===== src/rtl/msxbus_arbiter_if.sv =====
// Requester, completion and engine-command signals of the MSX bus arbiter.
// The arbiter takes the master modport; requesters and the engine model take the slave modport.
interface msxbus_arbiter_if;
  logic        req0;
  logic        req1;
  logic [15:0] addr0;
  logic [15:0] addr1;
  logic [7:0]  wdata0;
  logic [7:0]  wdata1;
  logic [2:0]  ctl0;
  logic [2:0]  ctl1;
  logic        done0;
  logic        done1;
  logic        tout;
  logic [7:0]  rdata;
  logic        busy;
  logic        en;
  logic [15:0] address;
  logic [7:0]  wdata;
  logic        mio;
  logic        rw;
  logic        slot;
  logic        brst_n;
  logic [7:0]  erdata;
  logic        val;

  modport master (
    input  req0, req1, addr0, addr1, wdata0, wdata1, ctl0, ctl1, erdata, val,
    output done0, done1, tout, rdata, busy, en, address, wdata, mio, rw, slot, brst_n
  );

  modport slave (
    output req0, req1, addr0, addr1, wdata0, wdata1, ctl0, ctl1, erdata, val,
    input  done0, done1, tout, rdata, busy, en, address, wdata, mio, rw, slot, brst_n
  );
endinterface


===== src/rtl/msxbus_arbiter.sv =====
// Round-robin arbiter that shares one MSX bus cycle engine between two requesters,
// runs its enable/done handshake, re-arms it after each cycle and aborts stuck cycles.
module msxbus_arbiter #(
  parameter int unsigned TIMEOUT_CYCLES = 1023
) (
  input logic              clk,
  input logic              rst,
  msxbus_arbiter_if.master bus
);

  localparam logic [15:0] CntLast = 16'(TIMEOUT_CYCLES - 1);

  typedef enum logic [1:0] {StIdle, StGrant, StRun, StFinish} state_e;

  state_e      state_q, state_d;
  logic        ptr_q, ptr_d;
  logic        gnt_q, gnt_d;
  logic [15:0] addr_q, addr_d;
  logic [7:0]  wdata_q, wdata_d;
  logic [2:0]  ctl_q, ctl_d;
  logic [15:0] cnt_q, cnt_d;
  logic [7:0]  rdata_q, rdata_d;
  logic        tout_q, tout_d;
  logic        pick;

  always_comb begin
    state_d = state_q;
    ptr_d   = ptr_q;
    gnt_d   = gnt_q;
    addr_d  = addr_q;
    wdata_d = wdata_q;
    ctl_d   = ctl_q;
    cnt_d   = cnt_q;
    rdata_d = rdata_q;
    tout_d  = tout_q;
    pick    = 1'b0;
    unique case (state_q)
      StIdle: begin
        if (bus.req0 || bus.req1) begin
          // On a tie the requester not served last wins.
          pick    = (bus.req0 && bus.req1) ? ~ptr_q : bus.req1;
          gnt_d   = pick;
          addr_d  = pick ? bus.addr1 : bus.addr0;
          wdata_d = pick ? bus.wdata1 : bus.wdata0;
          ctl_d   = pick ? bus.ctl1 : bus.ctl0;
          state_d = StGrant;
        end
      end
      StGrant: begin
        cnt_d   = '0;
        state_d = StRun;
      end
      StRun: begin
        cnt_d = cnt_q + 16'd1;
        if (!bus.val) begin
          rdata_d = bus.erdata;
          tout_d  = 1'b0;
          state_d = StFinish;
        end else if (cnt_q == CntLast) begin
          rdata_d = 8'hFF;
          tout_d  = 1'b1;
          state_d = StFinish;
        end
      end
      StFinish: begin
        ptr_d   = gnt_q;
        state_d = StIdle;
      end
      default: state_d = StIdle;
    endcase
  end

  always_ff @(posedge clk or posedge rst) begin
    if (rst) begin
      state_q <= StIdle;
      ptr_q   <= 1'b1;
      gnt_q   <= 1'b0;
      addr_q  <= '0;
      wdata_q <= '0;
      ctl_q   <= '0;
      cnt_q   <= '0;
      rdata_q <= '0;
      tout_q  <= 1'b0;
    end else begin
      state_q <= state_d;
      ptr_q   <= ptr_d;
      gnt_q   <= gnt_d;
      addr_q  <= addr_d;
      wdata_q <= wdata_d;
      ctl_q   <= ctl_d;
      cnt_q   <= cnt_d;
      rdata_q <= rdata_d;
      tout_q  <= tout_d;
    end
  end

  // The engine is held in reset for the whole of our own reset, not just in FINISH.
  assign bus.brst_n  = ~rst & (state_q != StFinish);
  assign bus.en      = (state_q == StRun);
  assign bus.busy    = (state_q != StIdle);
  assign bus.done0   = (state_q == StFinish) & ~gnt_q;
  assign bus.done1   = (state_q == StFinish) & gnt_q;
  assign bus.tout    = tout_q;
  assign bus.rdata   = rdata_q;
  assign bus.address = addr_q;
  assign bus.wdata   = wdata_q;
  assign bus.mio     = ctl_q[2];
  assign bus.rw      = ctl_q[1];
  assign bus.slot    = ctl_q[0];

endmodule


===== src/flat_wrapper.sv =====
// flat-port wrapper written by rule: the top's interface ports become plain ports
module msxbus_arbiter_flat 
#(
  parameter int unsigned TIMEOUT_CYCLES = 1023
)
  (clk, rst, bus_req0, bus_req1, bus_addr0, bus_addr1, bus_wdata0, bus_wdata1, bus_ctl0, bus_ctl1, bus_erdata, bus_val, bus_done0, bus_done1, bus_tout, bus_rdata, bus_busy, bus_en, bus_address, bus_wdata, bus_mio, bus_rw, bus_slot, bus_brst_n);
  msxbus_arbiter_if bus_i ();
  input logic clk;
  input logic rst;
  input wire logic [$bits(bus_i.req0)-1:0] bus_req0;
  input wire logic [$bits(bus_i.req1)-1:0] bus_req1;
  input wire logic [$bits(bus_i.addr0)-1:0] bus_addr0;
  input wire logic [$bits(bus_i.addr1)-1:0] bus_addr1;
  input wire logic [$bits(bus_i.wdata0)-1:0] bus_wdata0;
  input wire logic [$bits(bus_i.wdata1)-1:0] bus_wdata1;
  input wire logic [$bits(bus_i.ctl0)-1:0] bus_ctl0;
  input wire logic [$bits(bus_i.ctl1)-1:0] bus_ctl1;
  input wire logic [$bits(bus_i.erdata)-1:0] bus_erdata;
  input wire logic [$bits(bus_i.val)-1:0] bus_val;
  output wire logic [$bits(bus_i.done0)-1:0] bus_done0;
  output wire logic [$bits(bus_i.done1)-1:0] bus_done1;
  output wire logic [$bits(bus_i.tout)-1:0] bus_tout;
  output wire logic [$bits(bus_i.rdata)-1:0] bus_rdata;
  output wire logic [$bits(bus_i.busy)-1:0] bus_busy;
  output wire logic [$bits(bus_i.en)-1:0] bus_en;
  output wire logic [$bits(bus_i.address)-1:0] bus_address;
  output wire logic [$bits(bus_i.wdata)-1:0] bus_wdata;
  output wire logic [$bits(bus_i.mio)-1:0] bus_mio;
  output wire logic [$bits(bus_i.rw)-1:0] bus_rw;
  output wire logic [$bits(bus_i.slot)-1:0] bus_slot;
  output wire logic [$bits(bus_i.brst_n)-1:0] bus_brst_n;
  assign bus_i.req0 = bus_req0;
  assign bus_i.req1 = bus_req1;
  assign bus_i.addr0 = bus_addr0;
  assign bus_i.addr1 = bus_addr1;
  assign bus_i.wdata0 = bus_wdata0;
  assign bus_i.wdata1 = bus_wdata1;
  assign bus_i.ctl0 = bus_ctl0;
  assign bus_i.ctl1 = bus_ctl1;
  assign bus_i.erdata = bus_erdata;
  assign bus_i.val = bus_val;
  assign bus_done0 = bus_i.done0;
  assign bus_done1 = bus_i.done1;
  assign bus_tout = bus_i.tout;
  assign bus_rdata = bus_i.rdata;
  assign bus_busy = bus_i.busy;
  assign bus_en = bus_i.en;
  assign bus_address = bus_i.address;
  assign bus_wdata = bus_i.wdata;
  assign bus_mio = bus_i.mio;
  assign bus_rw = bus_i.rw;
  assign bus_slot = bus_i.slot;
  assign bus_brst_n = bus_i.brst_n;
  msxbus_arbiter #(.TIMEOUT_CYCLES(TIMEOUT_CYCLES)) u_core (.clk(clk), .rst(rst), .bus(bus_i));
endmodule

===== config.mk =====
export PLATFORM = asap7
export DESIGN_NAME = msxbus_arbiter_flat
export DESIGN_NICKNAME = d
export VERILOG_FILES = /design/src/rtl/msxbus_arbiter_if.sv /design/src/rtl/msxbus_arbiter.sv /design/src/flat_wrapper.sv
export SDC_FILE = /design/constraint.sdc
export NUM_CORES = 1
export LEC_CHECK = 0
export ABC_AREA = 0
export BUFFER_PORTS_ARGS = -buffer_cell BUFx2_ASAP7_75t_R
export CORE_ASPECT_RATIO = 0.6
export CORE_MARGIN = 1.5
export CORE_UTILIZATION = 44
export CORNER = TC
export CTS_BUF_LIST = BUFx16f_ASAP7_75t_R
export CTS_CLUSTER_SIZE = 28
export DETAILED_ROUTE_END_ITERATION = 8
export PLACE_DENSITY = 0.7
export SLEW_MARGIN = 5
export SYNTH_ARGS = -nofsm -noshare
export SYNTH_HDL_FRONTEND = slang
export SYNTH_SLANG_ARGS = --single-unit

===== constraint.sdc =====
# times in ps, capacitances in fF
create_clock -name clk -period 686 [get_ports clk]
set_clock_uncertainty 15 [all_clocks]
set_input_delay 68.6 -clock clk [delete_from_list [all_inputs] [get_ports clk]]
set_output_delay 68.6 -clock clk [all_outputs]
set_load 1 [all_outputs]

# ---- After elaboration in Yosys (flattened, before gate mapping)
# Cells that the tools add are included.
# W data, S select, Z words.
dict set report word_totals {
  reg_bits 56
  input_bits 67
  out_inout_bits 41
  word_cells 45
}
dict set report classes {
  add_sub_neg 1
  muxes 13
  reduce_logical 8
  n_eq_ne 8
  n_bitwise 6
}
# operator count
set op_table {}
lappend op_table {{$pmux W16 S2} 1}
lappend op_table {{$mux W8} 3}
lappend op_table {{$add A16 B1 Y16 const B} 1}
lappend op_table {{$eq A16 B10 Y1 const B} 1}
lappend op_table {{$mux W16} 1}
lappend op_table {{$pmux W2 S4} 1}
lappend op_table {{$mux W2} 3}
lappend op_table {{$reduce_and A2 Y1} 3}
lappend op_table {{$eq A2 B2 Y1 const B} 2}
lappend op_table {{$ne A2 B1 Y1 const B} 2}
lappend op_table {{$reduce_bool A2 Y1} 2}
lappend op_table {{$and A1 B1 Y1} 3}
lappend op_table {{$mux W1} 3}
lappend op_table {{$mux W3} 1}
lappend op_table {{$ne A3 B2 Y1 const B} 1}
lappend op_table {{$not A1 Y1} 3}
lappend op_table {{$eq A2 B1 Y1 const B} 1}
lappend op_table {{$logic_not A2 Y1} 1}
lappend op_table {{$ne A2 B2 Y1 const B} 1}
lappend op_table {{$logic_and A1 B1 Y1} 1}
lappend op_table {{$logic_or A1 B1 Y1} 1}

# ---- Depth between registers and ports, before layout
# Gate-level depths: netlist of run 1.
dict set report logic_depth {
  depth_word 4
  mapped_depth 6
  ltp_nobuf 4
}

# ---- Worst setup path before layout of run 1
# Ideal clock, no wire load.
dict set report synth_timing {
  path_type {reg2reg}
  startpoint {register u_core.cnt_q[6]}
  endpoint {register u_core.cnt_q[15]}
  period_less_slack_ps 296.7
  slack_ps 389.3
  t_arrival_ps 258.9
  stages_incl_launch_ff 6
  cell_sequence {DFFASRHQNx1 > OR4x1 > OR5x1 > BUFx6f > OR5x1 > OAI21x1}
}
dict set report synth_via {
  elab_chain_cells 2
}
# item line_no
set synth_lines {}
lappend synth_lines {{start: declaration} msxbus_arbiter.sv:21} ;# logic [15:0] cnt_q, cnt_d;
lappend synth_lines {{start signal: assignment} msxbus_arbiter.sv:91} ;# cnt_q <= cnt_d;
lappend synth_lines {{$add A16 B1 Y16} msxbus_arbiter.sv:54} ;# cnt_d = cnt_q + 16'd1;
lappend synth_lines {{$pmux W16 S2} msxbus_arbiter.sv:37} ;# unique case (state_q)
# Every way passes these cells.
# A chain may end at the register's enable or synchronous reset.

# ---- Final worst setup path of run 1
dict set report layout_timing {
  startpoint {register u_core.ptr_q}
  endpoint {register u_core.addr_q[8], in the netlist u_core.bus.address[8]}
}
dict set report layout_via {
  elab_chain_cells 3
}
# item line_no
set layout_lines {}
lappend layout_lines {{start: declaration} msxbus_arbiter.sv:16} ;# logic ptr_q, ptr_d;
lappend layout_lines {{start signal: assignment} msxbus_arbiter.sv:86} ;# ptr_q <= ptr_d;
lappend layout_lines {{$not A1 Y1} msxbus_arbiter.sv:41} ;# pick = (bus.req0 && bus.req1) ? ~ptr_q : bus.req1;
lappend layout_lines {{$mux W1} msxbus_arbiter.sv:41}
lappend layout_lines {{$mux W16} msxbus_arbiter.sv:43} ;# addr_d = pick ? bus.addr1 : bus.addr0;
lappend layout_lines {{end signal: assignment} msxbus_arbiter.sv:88} ;# addr_q <= addr_d;
lappend layout_lines {{end: declaration} msxbus_arbiter.sv:18} ;# logic [15:0] addr_q, addr_d;
# Every way passes these cells.

==> impl_metrics.tcl, run 1 <==
set metrics [dict create \
    synth_seq_cells 56 \
    grt_max_degree 57 \
    power_switching_uw 183 \
    hold_path_class "in -> reg" \
    clk_pin_slew_ps 14 \
    min_period_over_period_pct 55.3 \
    postCtsSetupBuffers 0 \
    crit_slowest_cell "DFFASRHQNx1" \
    tns_ps 0 \
    combPwrFrac_pct 41.2 \
    arrival_ps 382 \
    io_buffers 107 \
    die_y_um 11.1 \
    syn_area_um2 48.6 \
    grt_pass1_wl_mm 1.81 \
    htree_levels 2 \
    die_w_um 16.6 \
    syn_inst 338 \
    yosysWarnings 1 \
    first_pass_iters 2 \
    via_count 3797 \
    gp_congestion 0.563 \
    start_util_pct 45.8 \
    wire_per_inst_um 2.12 \
    drtAntennaViolNets 0 \
    yosysSeqAreaShare_pct 43.6 \
    slew_viol_final 0 \
    fmax_mhz 2640 \
    worstSetupEndpointType "flip-flop" \
    critPathKind "reg -> reg" \
    antennaDiodeCount 0 \
    drtIter0Drc 102 \
    grt_pass1_vias 3362 \
    fin_util_pct 57.2 \
    cts-resized-gates 0 \
    maxCapViolCount 0 \
    clock_path_buffers 2 \
    pre_cts_slack_ps 304 \
    syn2layout_area_growth_pct 24.7 \
    power.density_nw_per_um2 7710 \
    p_int_uw 284 \
    io_pins 108 \
    coreArea_um2 106 \
    tightest_slew_ps 250 \
    dieArea_um2 185 \
    fillers 584 \
    p_leak_nw 40.3 \
    swShare_pct 39.2 \
    cts_tree "done" \
    finalSetupViolations 0 \
    required_ps 689 \
    irDropWorstVdd_uv 2100 \
    dp.cells 537 \
    period_needed_ps 379 \
    drive_gt1_share_pct 38.0 \
    cpPeakStageDelay_ps 130 \
    slew_headroom_pct 22.0 \
    clkLatencyLatePin_ps 43 \
    status "finished clean" \
    syn_avg_cell_area_um2 0.144 \
    grt_usage_pct 7.55 \
    cp_cell_sequence "OAI21x1, BUFx3, AOI211x1, AOI21x1" \
    hold_ws_ps 35.9 \
    cts.sinks 56 \
    crit_fanout 29 \
    drt_wl_total_mm 1.15 \
    gr-total-overflow 0 \
    hold_violations 0 \
    post_layout_nonfiller_instances 545 \
    nets 553 \
    critPathLaunchType "flip-flop" \
    avgViaCountPerCell 6.97 \
    synth_cell_types 27 \
    place_hpwl_um 879 \
    fp-row-count 29 \
    seq_power_share_pct 39.4 \
    numCtsBuffers 5 \
    route.detailed.drc 0 \
    hold_buffers 0 \
    fin_ws_ps 307 \
    rsz0062_at_grt "false" \
    root_buffer "BUFx16f" \
    clkPwrFrac_pct 19.4 \
]
[per-stage QoR]
| step | area [um2] | power [mW] |
|---|---|---|
| 5_1_grt | 60.7 | 0.487 |
| 4_1_cts | 60.7 | 0.470 |
| 3_3_place_gp | 58.8 | 0.378 |
| 2_1_floorplan | 51.0 | 0.327 |
| 6_report | 60.7 | 0.468 |
| 3_5_place_dp | 58.8 | 0.380 |
[registers in the layout, indices dropped and copies added, names as in the netlist]
signal / flops
u_core.bus.rdata: 8
u_core.bus.address: 16
u_core.bus.tout: 1
u_core.gnt_q: 1
u_core.bus.wdata: 8
u_core.state_q: 2
u_core.ptr_q: 1
u_core.cnt_q: 16
u_core.ctl_q: 3
[critical path, delay by kind of cell (launching register included)]
family          cells  cell delay [ps]
flops               1              130
compound gates      3              134
buf+inv             1               60
[cell families after synthesis]
logic type,Yosys count,share of synthesized area [%]
AO/OA/AOI/OAI,130,33.7
buffers and inverters,82,9.23
flip-flops,56,43.6
other,1,0.0899
AND/OR/NAND/NOR,69,13.3
[placed cells by master (no fill, tap or decap), drive strengths merged, types with 4 or more instances in the layout]
cell type  count
AND2           6
AND3           7
AND5           4
AO21          15
AOI21         27
AOI211        27
BUF          114
DFFASRHQN     56
INV           62
NAND2         10
NOR2          16
OA21          11
OA211         34
OA22           8
OAI21          5
OR2            6
OR3            7
OR4            6
TIEHI         56
[metal layers]
layer | global-route usage (%) | routed length (um) | vias to the layer above
M7 | 0 | 0 | -
M6 | 0 | 0 | 0
M5 | 2.58 | 68 | 0
M4 | 2.42 | 99 | 73
M3 | 12.9 | 480 | 242
M2 | 19.1 | 505 | 2054
M1 | - | - | 1428
[layout make-up]
cell class,instances,area (um2),share of cell area [%]
clock buffer,5,1.60,2.64
clock inverter,3,0.233,0.385
inverter,59,2.61,4.30
multi-input combinational,199,22.9,37.7
sequential,56,21.2,35.0
tap,58,1.69,2.79
tie,56,2.45,4.04
timing repair buffer,109,7.98,13.1
[power groups by stage]
| stage | clock network [mW] | logic (mW) | registers (mW) |
|---|---|---|---|
| after CTS | 0.0911 | 0.195 | 0.184 |
| after detailed placement | 0 | 0.195 | 0.186 |
| after global routing | 0.0943 | 0.206 | 0.187 |
| after global placement | 0 | 0.193 | 0.185 |
| final | 0.0907 | 0.193 | 0.184 |
| after floorplan | 0 | 0.160 | 0.168 |
[synth_stat cells]
cell type    count  share of area, %
AO21x1          15               2.7
INVx1           58               5.2
BUFx2           20               3.0
AOI211x1        27               9.7
OR4x1            4              0.84
NAND2x1         10               1.8
OA22x2           8               2.4
BUFx6f           3              0.90
OA21x2          11               2.3
AND5x1           4              0.96
OR3x1            7               1.3
OAI22x1          1              0.30
OAI21x1          5               1.2
AND4x1           3              0.63
NOR2x1          16               2.9
AO32x1           2              0.48
AND2x2           6               1.1
AND3x1           7               1.3
OR5x1            3              0.72
OA211x2         34               8.2
INVx2            1              0.12
OR2x2            6               1.1
OR4x2            2              0.48
NOR3x1           1              0.33
DFFASRHQNx1     56                44
TIEHIx1          1             0.090
AOI21x1         27               6.5
[path summary, 6_finish.rpt]
check,startpoint,to,slack [ps],cells past startpoint
min in group asynchronous,rst,u_core.cnt_q[4],73,2
worst max-delay path,u_core.ptr_q,u_core.bus.address[8],307,4
worst max register to register,u_core.ptr_q,u_core.bus.address[8],307,4
worst min-delay path,bus_wdata0[3],u_core.bus.wdata[3],36,3
worst min register to register,u_core.bus.address[1],u_core.bus.address[1],43,1
max in group asynchronous,rst,u_core.ptr_q,488,2
Power figures use the tool's default switching activity.
==> run 2, diff against run 1 <==
--- a/config.mk
+++ b/config.mk
@@ -5,7 +5,7 @@
 export SDC_FILE = /design/constraint.sdc
 export NUM_CORES = 1
 export LEC_CHECK = 0
-export ABC_AREA = 0
+export ABC_AREA = 1
 export BUFFER_PORTS_ARGS = -buffer_cell BUFx2_ASAP7_75t_R
 export CORE_ASPECT_RATIO = 0.6
 export CORE_MARGIN = 1.5
==> constraint.sdc (replaced) <==
# times in ps, capacitances in fF
create_clock -name clk -period 350 [get_ports clk]
set_clock_uncertainty 15 [all_clocks]
set_input_delay 35 -clock clk [delete_from_list [all_inputs] [get_ports clk]]
set_output_delay 35 -clock clk [all_outputs]
set_load 1 [all_outputs]
==> run 2 against run 1 <==
Critical path type is now reg -> out; total power is 99% higher; area after synthesis is 1.9% higher; final cell count is 11% higher.
==> impl_metrics.tcl, run 2 <==
set metrics [dict create \
    fin_util_pct 56.9 \
    final_area_um2 62.9 \
    antennaDiodeCount 0 \
    start_util_pct 44.8 \
    placed_cell_area_um2 59.9 \
    synth_seq_cells 56 \
    cts.sinks 56 \
    required_ps 300 \
    critPathKind "reg -> out" \
    syn_area_um2 49.6 \
    root_buffer "BUFx16f" \
    syn_avg_cell_area_um2 0.134 \
    clock_path_buffers 2 \
    hold_violations 0 \
    die_y_um 11.2 \
    fp-row-count 30 \
    place_hpwl_um 869 \
    synth_common_cells "84 x INVx1, 56 x DFFASRHQNx1, 56 x NOR2x1" \
    grt_usage_pct 7.22 \
    maxCapViolCount 0 \
    coreArea_um2 111 \
    syn2layout_area_growth_pct 26.9 \
    grt_max_degree 57 \
    clkLatencyLatePin_ps 41 \
    route.detailed.drc 0 \
    nets 612 \
    dieArea_um2 187 \
    wire_per_inst_um 1.87 \
    first_pass_iters 3 \
    drtIter0Drc 47 \
    power.density_nw_per_um2 14800 \
    hold_ws_ps 0.295 \
    yosys.area.top_type "DFFASRHQNx1" \
    use_m4_pct 2.37 \
    status "finished clean" \
    io_pins 108 \
    slew_headroom_pct 47.1 \
    synth_compound_area_share_pct 20.0 \
    via_count 3773 \
    min_period_over_period_pct 88.0 \
    period_needed_ps 308 \
    ys_top_cells_by_area "DFFASRHQNx1 43%, NOR2x1 9.9%, OAI22x1 7.9%" \
    yosysSeqAreaShare_pct 42.8 \
    crit_slowest_cell "DFFASRHQNx1" \
    worstSetupEndpointType "primary output" \
    m3_usage_pct 12.0 \
    final_common_cell "BUFx2" \
    crit_fanout 20 \
    irDropWorstVdd_uv 4410 \
    drt_wl_total_mm 1.13 \
    mostFrequentLayoutCells "124 x BUFx2, 85 x INVx1, 56 x NOR2x1, 56 x DFFASRHQNx1, 56 x TIEHIx1" \
    p_leak_nw 41.9 \
    yosys.area_share.adder_pct 0 \
    ys.flop_type "DFFASRHQNx1" \
    top_usage_layer "M2" \
    gr-total-overflow 0 \
    arrival_ps 258 \
    drive_gt1_share_pct 29.7 \
    synth_comb_area_leader "simple AND/OR/NAND/NOR gates" \
    avgViaCountPerCell 6.23 \
    fmax_mhz 3250 \
    critPathLaunchType "flip-flop" \
    io_buffers 107 \
    drtAntennaViolNets 0 \
    cts_tree "done" \
    seqCellArea_um2 21.2 \
    clk_pin_slew_ps 13 \
    netlist.area_leader.share_pct 42.8 \
    yosysMostFrequentCell "INVx1" \
    grt_pass1_vias 3381 \
    die_w_um 16.7 \
    finalSetupViolations 0 \
    gp_congestion 0.574 \
    rsz0062_at_grt "false" \
    m2_usage_pct 18.9 \
    cp_cell_sequence "NOR2x2, BUFx3, BUFx2" \
    grt_pass1_wl_mm 1.75 \
    yosys.area_share.simple_pct 22.3 \
    hold_path_class "in -> reg" \
    yosysWarnings 1 \
    synth_cell_types 32 \
    tns_ps 0 \
    numCtsBuffers 5 \
    htree_levels 2 \
    tightest_slew_ps 169 \
    async_flop_share_pct 100 \
    fillers 625 \
    synth_xor_area_share_pct 1.32 \
    syn_inst 370 \
    cpPeakStageDelay_ps 102 \
    multi_input_comb_area_um2 21.6 \
    slew_viol_final 0 \
]
run 2: cell count changes after synthesis, sizes merged, moves of 7 or more:
cell / delta
AOI211: -27
AOI21: -13
NOR2: +45
OAI22: +26
OA21: -9
OA22: -8
OA211: -34
AO21: +24
BUF: -7
INV: +30
NAND2: +14
run 2: cell families after synthesis:
logic type,after synthesis
flops,56
simple gates,115
xor+xnor,4
other cells,1
buf+inv,106
compound gates,88
run 2: cell type report:
cell class              instances  share of cell area, %
clock buffers                   5                   2.55
flip-flops and latches         56                   33.7
repair buffers                129                   15.2
tie cells                      56                   3.89
inverters                      90                   7.21
clock inverters                 3                  0.232
multi-input cells             207                   34.3
well taps                      60                   2.78
run 2: where the power goes:
group | total, mW | switching (mW) | internal, mW
combinational | 0.418 | 0.230 | 0.187
clock | 0.169 | 0.0685 | 0.101
sequential | 0.345 | 0.0670 | 0.278
total | 0.932 | 0.366 | 0.566
run 2: repair_timing:
| item | CTS | global route |
|---|---|---|
| setup buffers | 0 | 0 |
| resized for setup | 0 | 0 |
| endpoints found under the hold margin | 17 | 0 |
| hold buffers | 17 | 0 |
run 2: critical path, delay by kind of cell, from the launching register on:
family / cells / cell delay [ps]
DFF: 1 / 102
buffers and inverters: 2 / 77
and+or+nand+nor: 1 / 32
run 2: per-stage QoR:
step	worst slack, ps	instances	power (mW)
floorplan	46.1	425	0.677
global placement	51.5	581	0.758
detailed placement	46.3	581	0.764
CTS	42.5	606	0.937
global route	32.3	606	0.969
finish	41.9	606	0.932
run 2: metal layers:
metal	share of wire [%]	wire length, um
M2	43	490
M3	41	467
M4	10	113
M5	5.2	59
M6	0	0
M7	0	0
run 2: final timing paths:
kind	from	depth (start not counted)	slack [ps]	to
setup / recovery	u_core.state_q[1]	3	42	bus_en
hold / removal	bus_addr1[1]	3	0.3	u_core.bus.address[1]
setup reg to reg	u_core.state_q[1]	5	45	u_core.bus.address[1]
hold reg to reg	u_core.bus.rdata[0]	1	42	u_core.bus.rdata[0]
max in group asynchronous	rst	3	211	u_core.ptr_q
min in group asynchronous	rst	3	35	u_core.cnt_q[14]
==> run 3, diff against run 2 <==
--- a/config.mk
+++ b/config.mk
@@ -9,12 +9,12 @@
 export BUFFER_PORTS_ARGS = -buffer_cell BUFx2_ASAP7_75t_R
 export CORE_ASPECT_RATIO = 0.6
 export CORE_MARGIN = 1.5
-export CORE_UTILIZATION = 44
+export CORE_UTILIZATION = 40
 export CORNER = TC
-export CTS_BUF_LIST = BUFx16f_ASAP7_75t_R
+export CTS_BUF_LIST = BUFx8_ASAP7_75t_R
 export CTS_CLUSTER_SIZE = 28
 export DETAILED_ROUTE_END_ITERATION = 8
-export PLACE_DENSITY = 0.7
+export PLACE_DENSITY_LB_ADDON = 0.15
 export SLEW_MARGIN = 5
 export SYNTH_ARGS = -nofsm -noshare
 export SYNTH_HDL_FRONTEND = slang
==> run 3 against run 2 <==
Setup slack about the same; sequential power fell by 1%; global-route usage down 0.65 points; combinational power is 1% higher; cell area is 0.70% higher; flip-flop and latch count is the same; critical path depth grew 1; die area up 7.7%; clock power shrank 29%; register-to-register slack gained 22 ps.
==> impl_metrics.tcl, run 3 (same netlist as run 2, synthesis figures left out) <==
set metrics [dict create \
    drtAntennaViolNets 0 \
    finalSetupViolations 0 \
    first_pass_iters 4 \
    holdCritStartpoint "bus_addr0[5]" \
    grt_max_degree 48 \
    required_ps 300 \
    min_period_over_period_pct 88.0 \
    final_area_um2 63.4 \
    io_buffers 107 \
    nets 626 \
    fin_ws_ps 41.9 \
    via_count 3690 \
    numCtsBuffers 5 \
    tns_ps 0 \
    swShare_pct 40.2 \
    timing.rr.end "u_core.cnt_q[2]" \
    crit_fanout 20 \
    m2_usage_pct 16.3 \
    route.detailed.drc 0 \
    htree_levels 2 \
    hold_violations 0 \
    worstSetupEndpointType "primary output" \
    whs_path_depth 4 \
    m3_usage_pct 11.2 \
    drt_wl_total_mm 1.11 \
    regToRegStartpoint "u_core.state_q[0]" \
    reg2reg_depth 6 \
    maxCapViolCount 0 \
    fp-row-count 31 \
    placed_cell_area_um2 60.1 \
    antennaDiodeCount 0 \
    drive_gt1_share_pct 31.4 \
    grt_usage_pct 6.57 \
    coreArea_um2 120 \
    arrival_ps 258 \
    irDropWorstVdd_uv 3690 \
    mostFrequentLayoutCells "136 x BUFx2, 85 x INVx1, 56 x NOR2x1, 56 x DFFASRHQNx1, 56 x TIEHIx1" \
    top_usage_layer "M2" \
    power.density_nw_per_um2 13900 \
    die_w_um 17.4 \
    postCtsSetupBuffers 0 \
    io_pins 108 \
    period_needed_ps 308 \
    worstHoldEndpoint "u_core.bus.address[5]" \
    drtIter0Drc 73 \
    cts.sinks 56 \
    p_leak_nw 41.6 \
    clock_path_buffers 2 \
    seq_power_share_pct 38.6 \
    slew_viol_final 0 \
    wire_per_inst_um 1.79 \
    reg2reg_slack_ps 66 \
    pre_cts_slack_ps 66.5 \
    root_buffer "BUFx8" \
    critPathLaunchType "flip-flop" \
    gr-total-overflow 0 \
    use_m4_pct 2.75 \
    status "finished clean" \
    grt_pass1_wl_mm 1.74 \
    fmax_mhz 3250 \
    combPwrFrac_pct 47.8 \
    syn2layout_area_growth_pct 27.8 \
    clkPwrFrac_pct 13.6 \
    cts_tree "done" \
    final_common_cell "BUFx2" \
    gp_congestion 0.528 \
    avgViaCountPerCell 5.93 \
    clk_pin_slew_ps 19 \
    tightest_slew_ps 148 \
    die_y_um 11.6 \
    hold_path_class "in -> reg" \
    power_switching_uw 354 \
    grt_pass1_vias 3426 \
    dieArea_um2 202 \
    place_hpwl_um 846 \
    start_util_pct 41.4 \
    slew_headroom_pct 53.8 \
    clkLatencyLatePin_ps 50 \
    critPathKind "reg -> out" \
    hold_ws_ps 1.99 \
    p_int_uw 528 \
    rsz0062_at_grt "false" \
]
## run 3: layout make-up
type | instances | area (um2)
Tie cell | 56 | 2.45
Tap cell | 62 | 1.81
Inverter | 90 | 4.53
Fill cell | 688 | 56.4
Clock buffer | 6 | 1.05
Clock inverter | 2 | 0.0875
Sequential cell | 56 | 21.2
Multi-Input combinational cell | 207 | 21.6
Timing Repair Buffer | 143 | 10.6
## run 3: worst max path at each step
stage	start	endpoint	cells after the start
floorplan	rst	bus_brst_n	2
global placement	u_core.state_q[0]	u_core.bus.wdata[7]	5
detailed placement	u_core.state_q[0]	u_core.bus.wdata[7]	5
CTS	u_core.state_q[0]	bus_en	4
global route	u_core.state_q[0]	bus_en	4
finish	u_core.state_q[0]	bus_en	4
## run 3: what timing repair did
action / 4_1_cts / 5_1_grt
hold endpoints to repair: 36 / 0
gates resized for setup: 0 / 0
hold buffers: 29 / 0
## run 3: critical path, cell delays in order (launching register included)
cell	delay [ps]
DFFASRHQNx1	84
INVx3	28
NOR2x2	18
BUFx3	42
BUFx2	32
## run 3: power groups by stage
stage | Clock [mW] | Combinational [mW] | Sequential (mW)
2_1_floorplan | 0 | 0.342 | 0.335
3_3_place_gp | 0 | 0.417 | 0.344
3_5_place_dp | 0 | 0.421 | 0.345
4_1_cts | 0.123 | 0.427 | 0.341
5_1_grt | 0.127 | 0.447 | 0.346
6_report | 0.120 | 0.422 | 0.341
## run 3: through the flow
stage                     power (mW)  utilization [%]  instances
after global placement         0.761             50.2        585
after global routing           0.920             52.9        622
after CTS                      0.891             52.9        622
final                          0.882             52.9        622
after detailed placement       0.766             50.2        585
after floorplan                0.677                -        425
## run 3: routing by layer
layer	up-vias	share of wire, %	wire [um]
M1	1463	-	-
M2	1968	44	493
M3	196	40	447
M4	63	9.0	100
M5	0	6.3	70
M6	0	0	0
M7	-	0	0
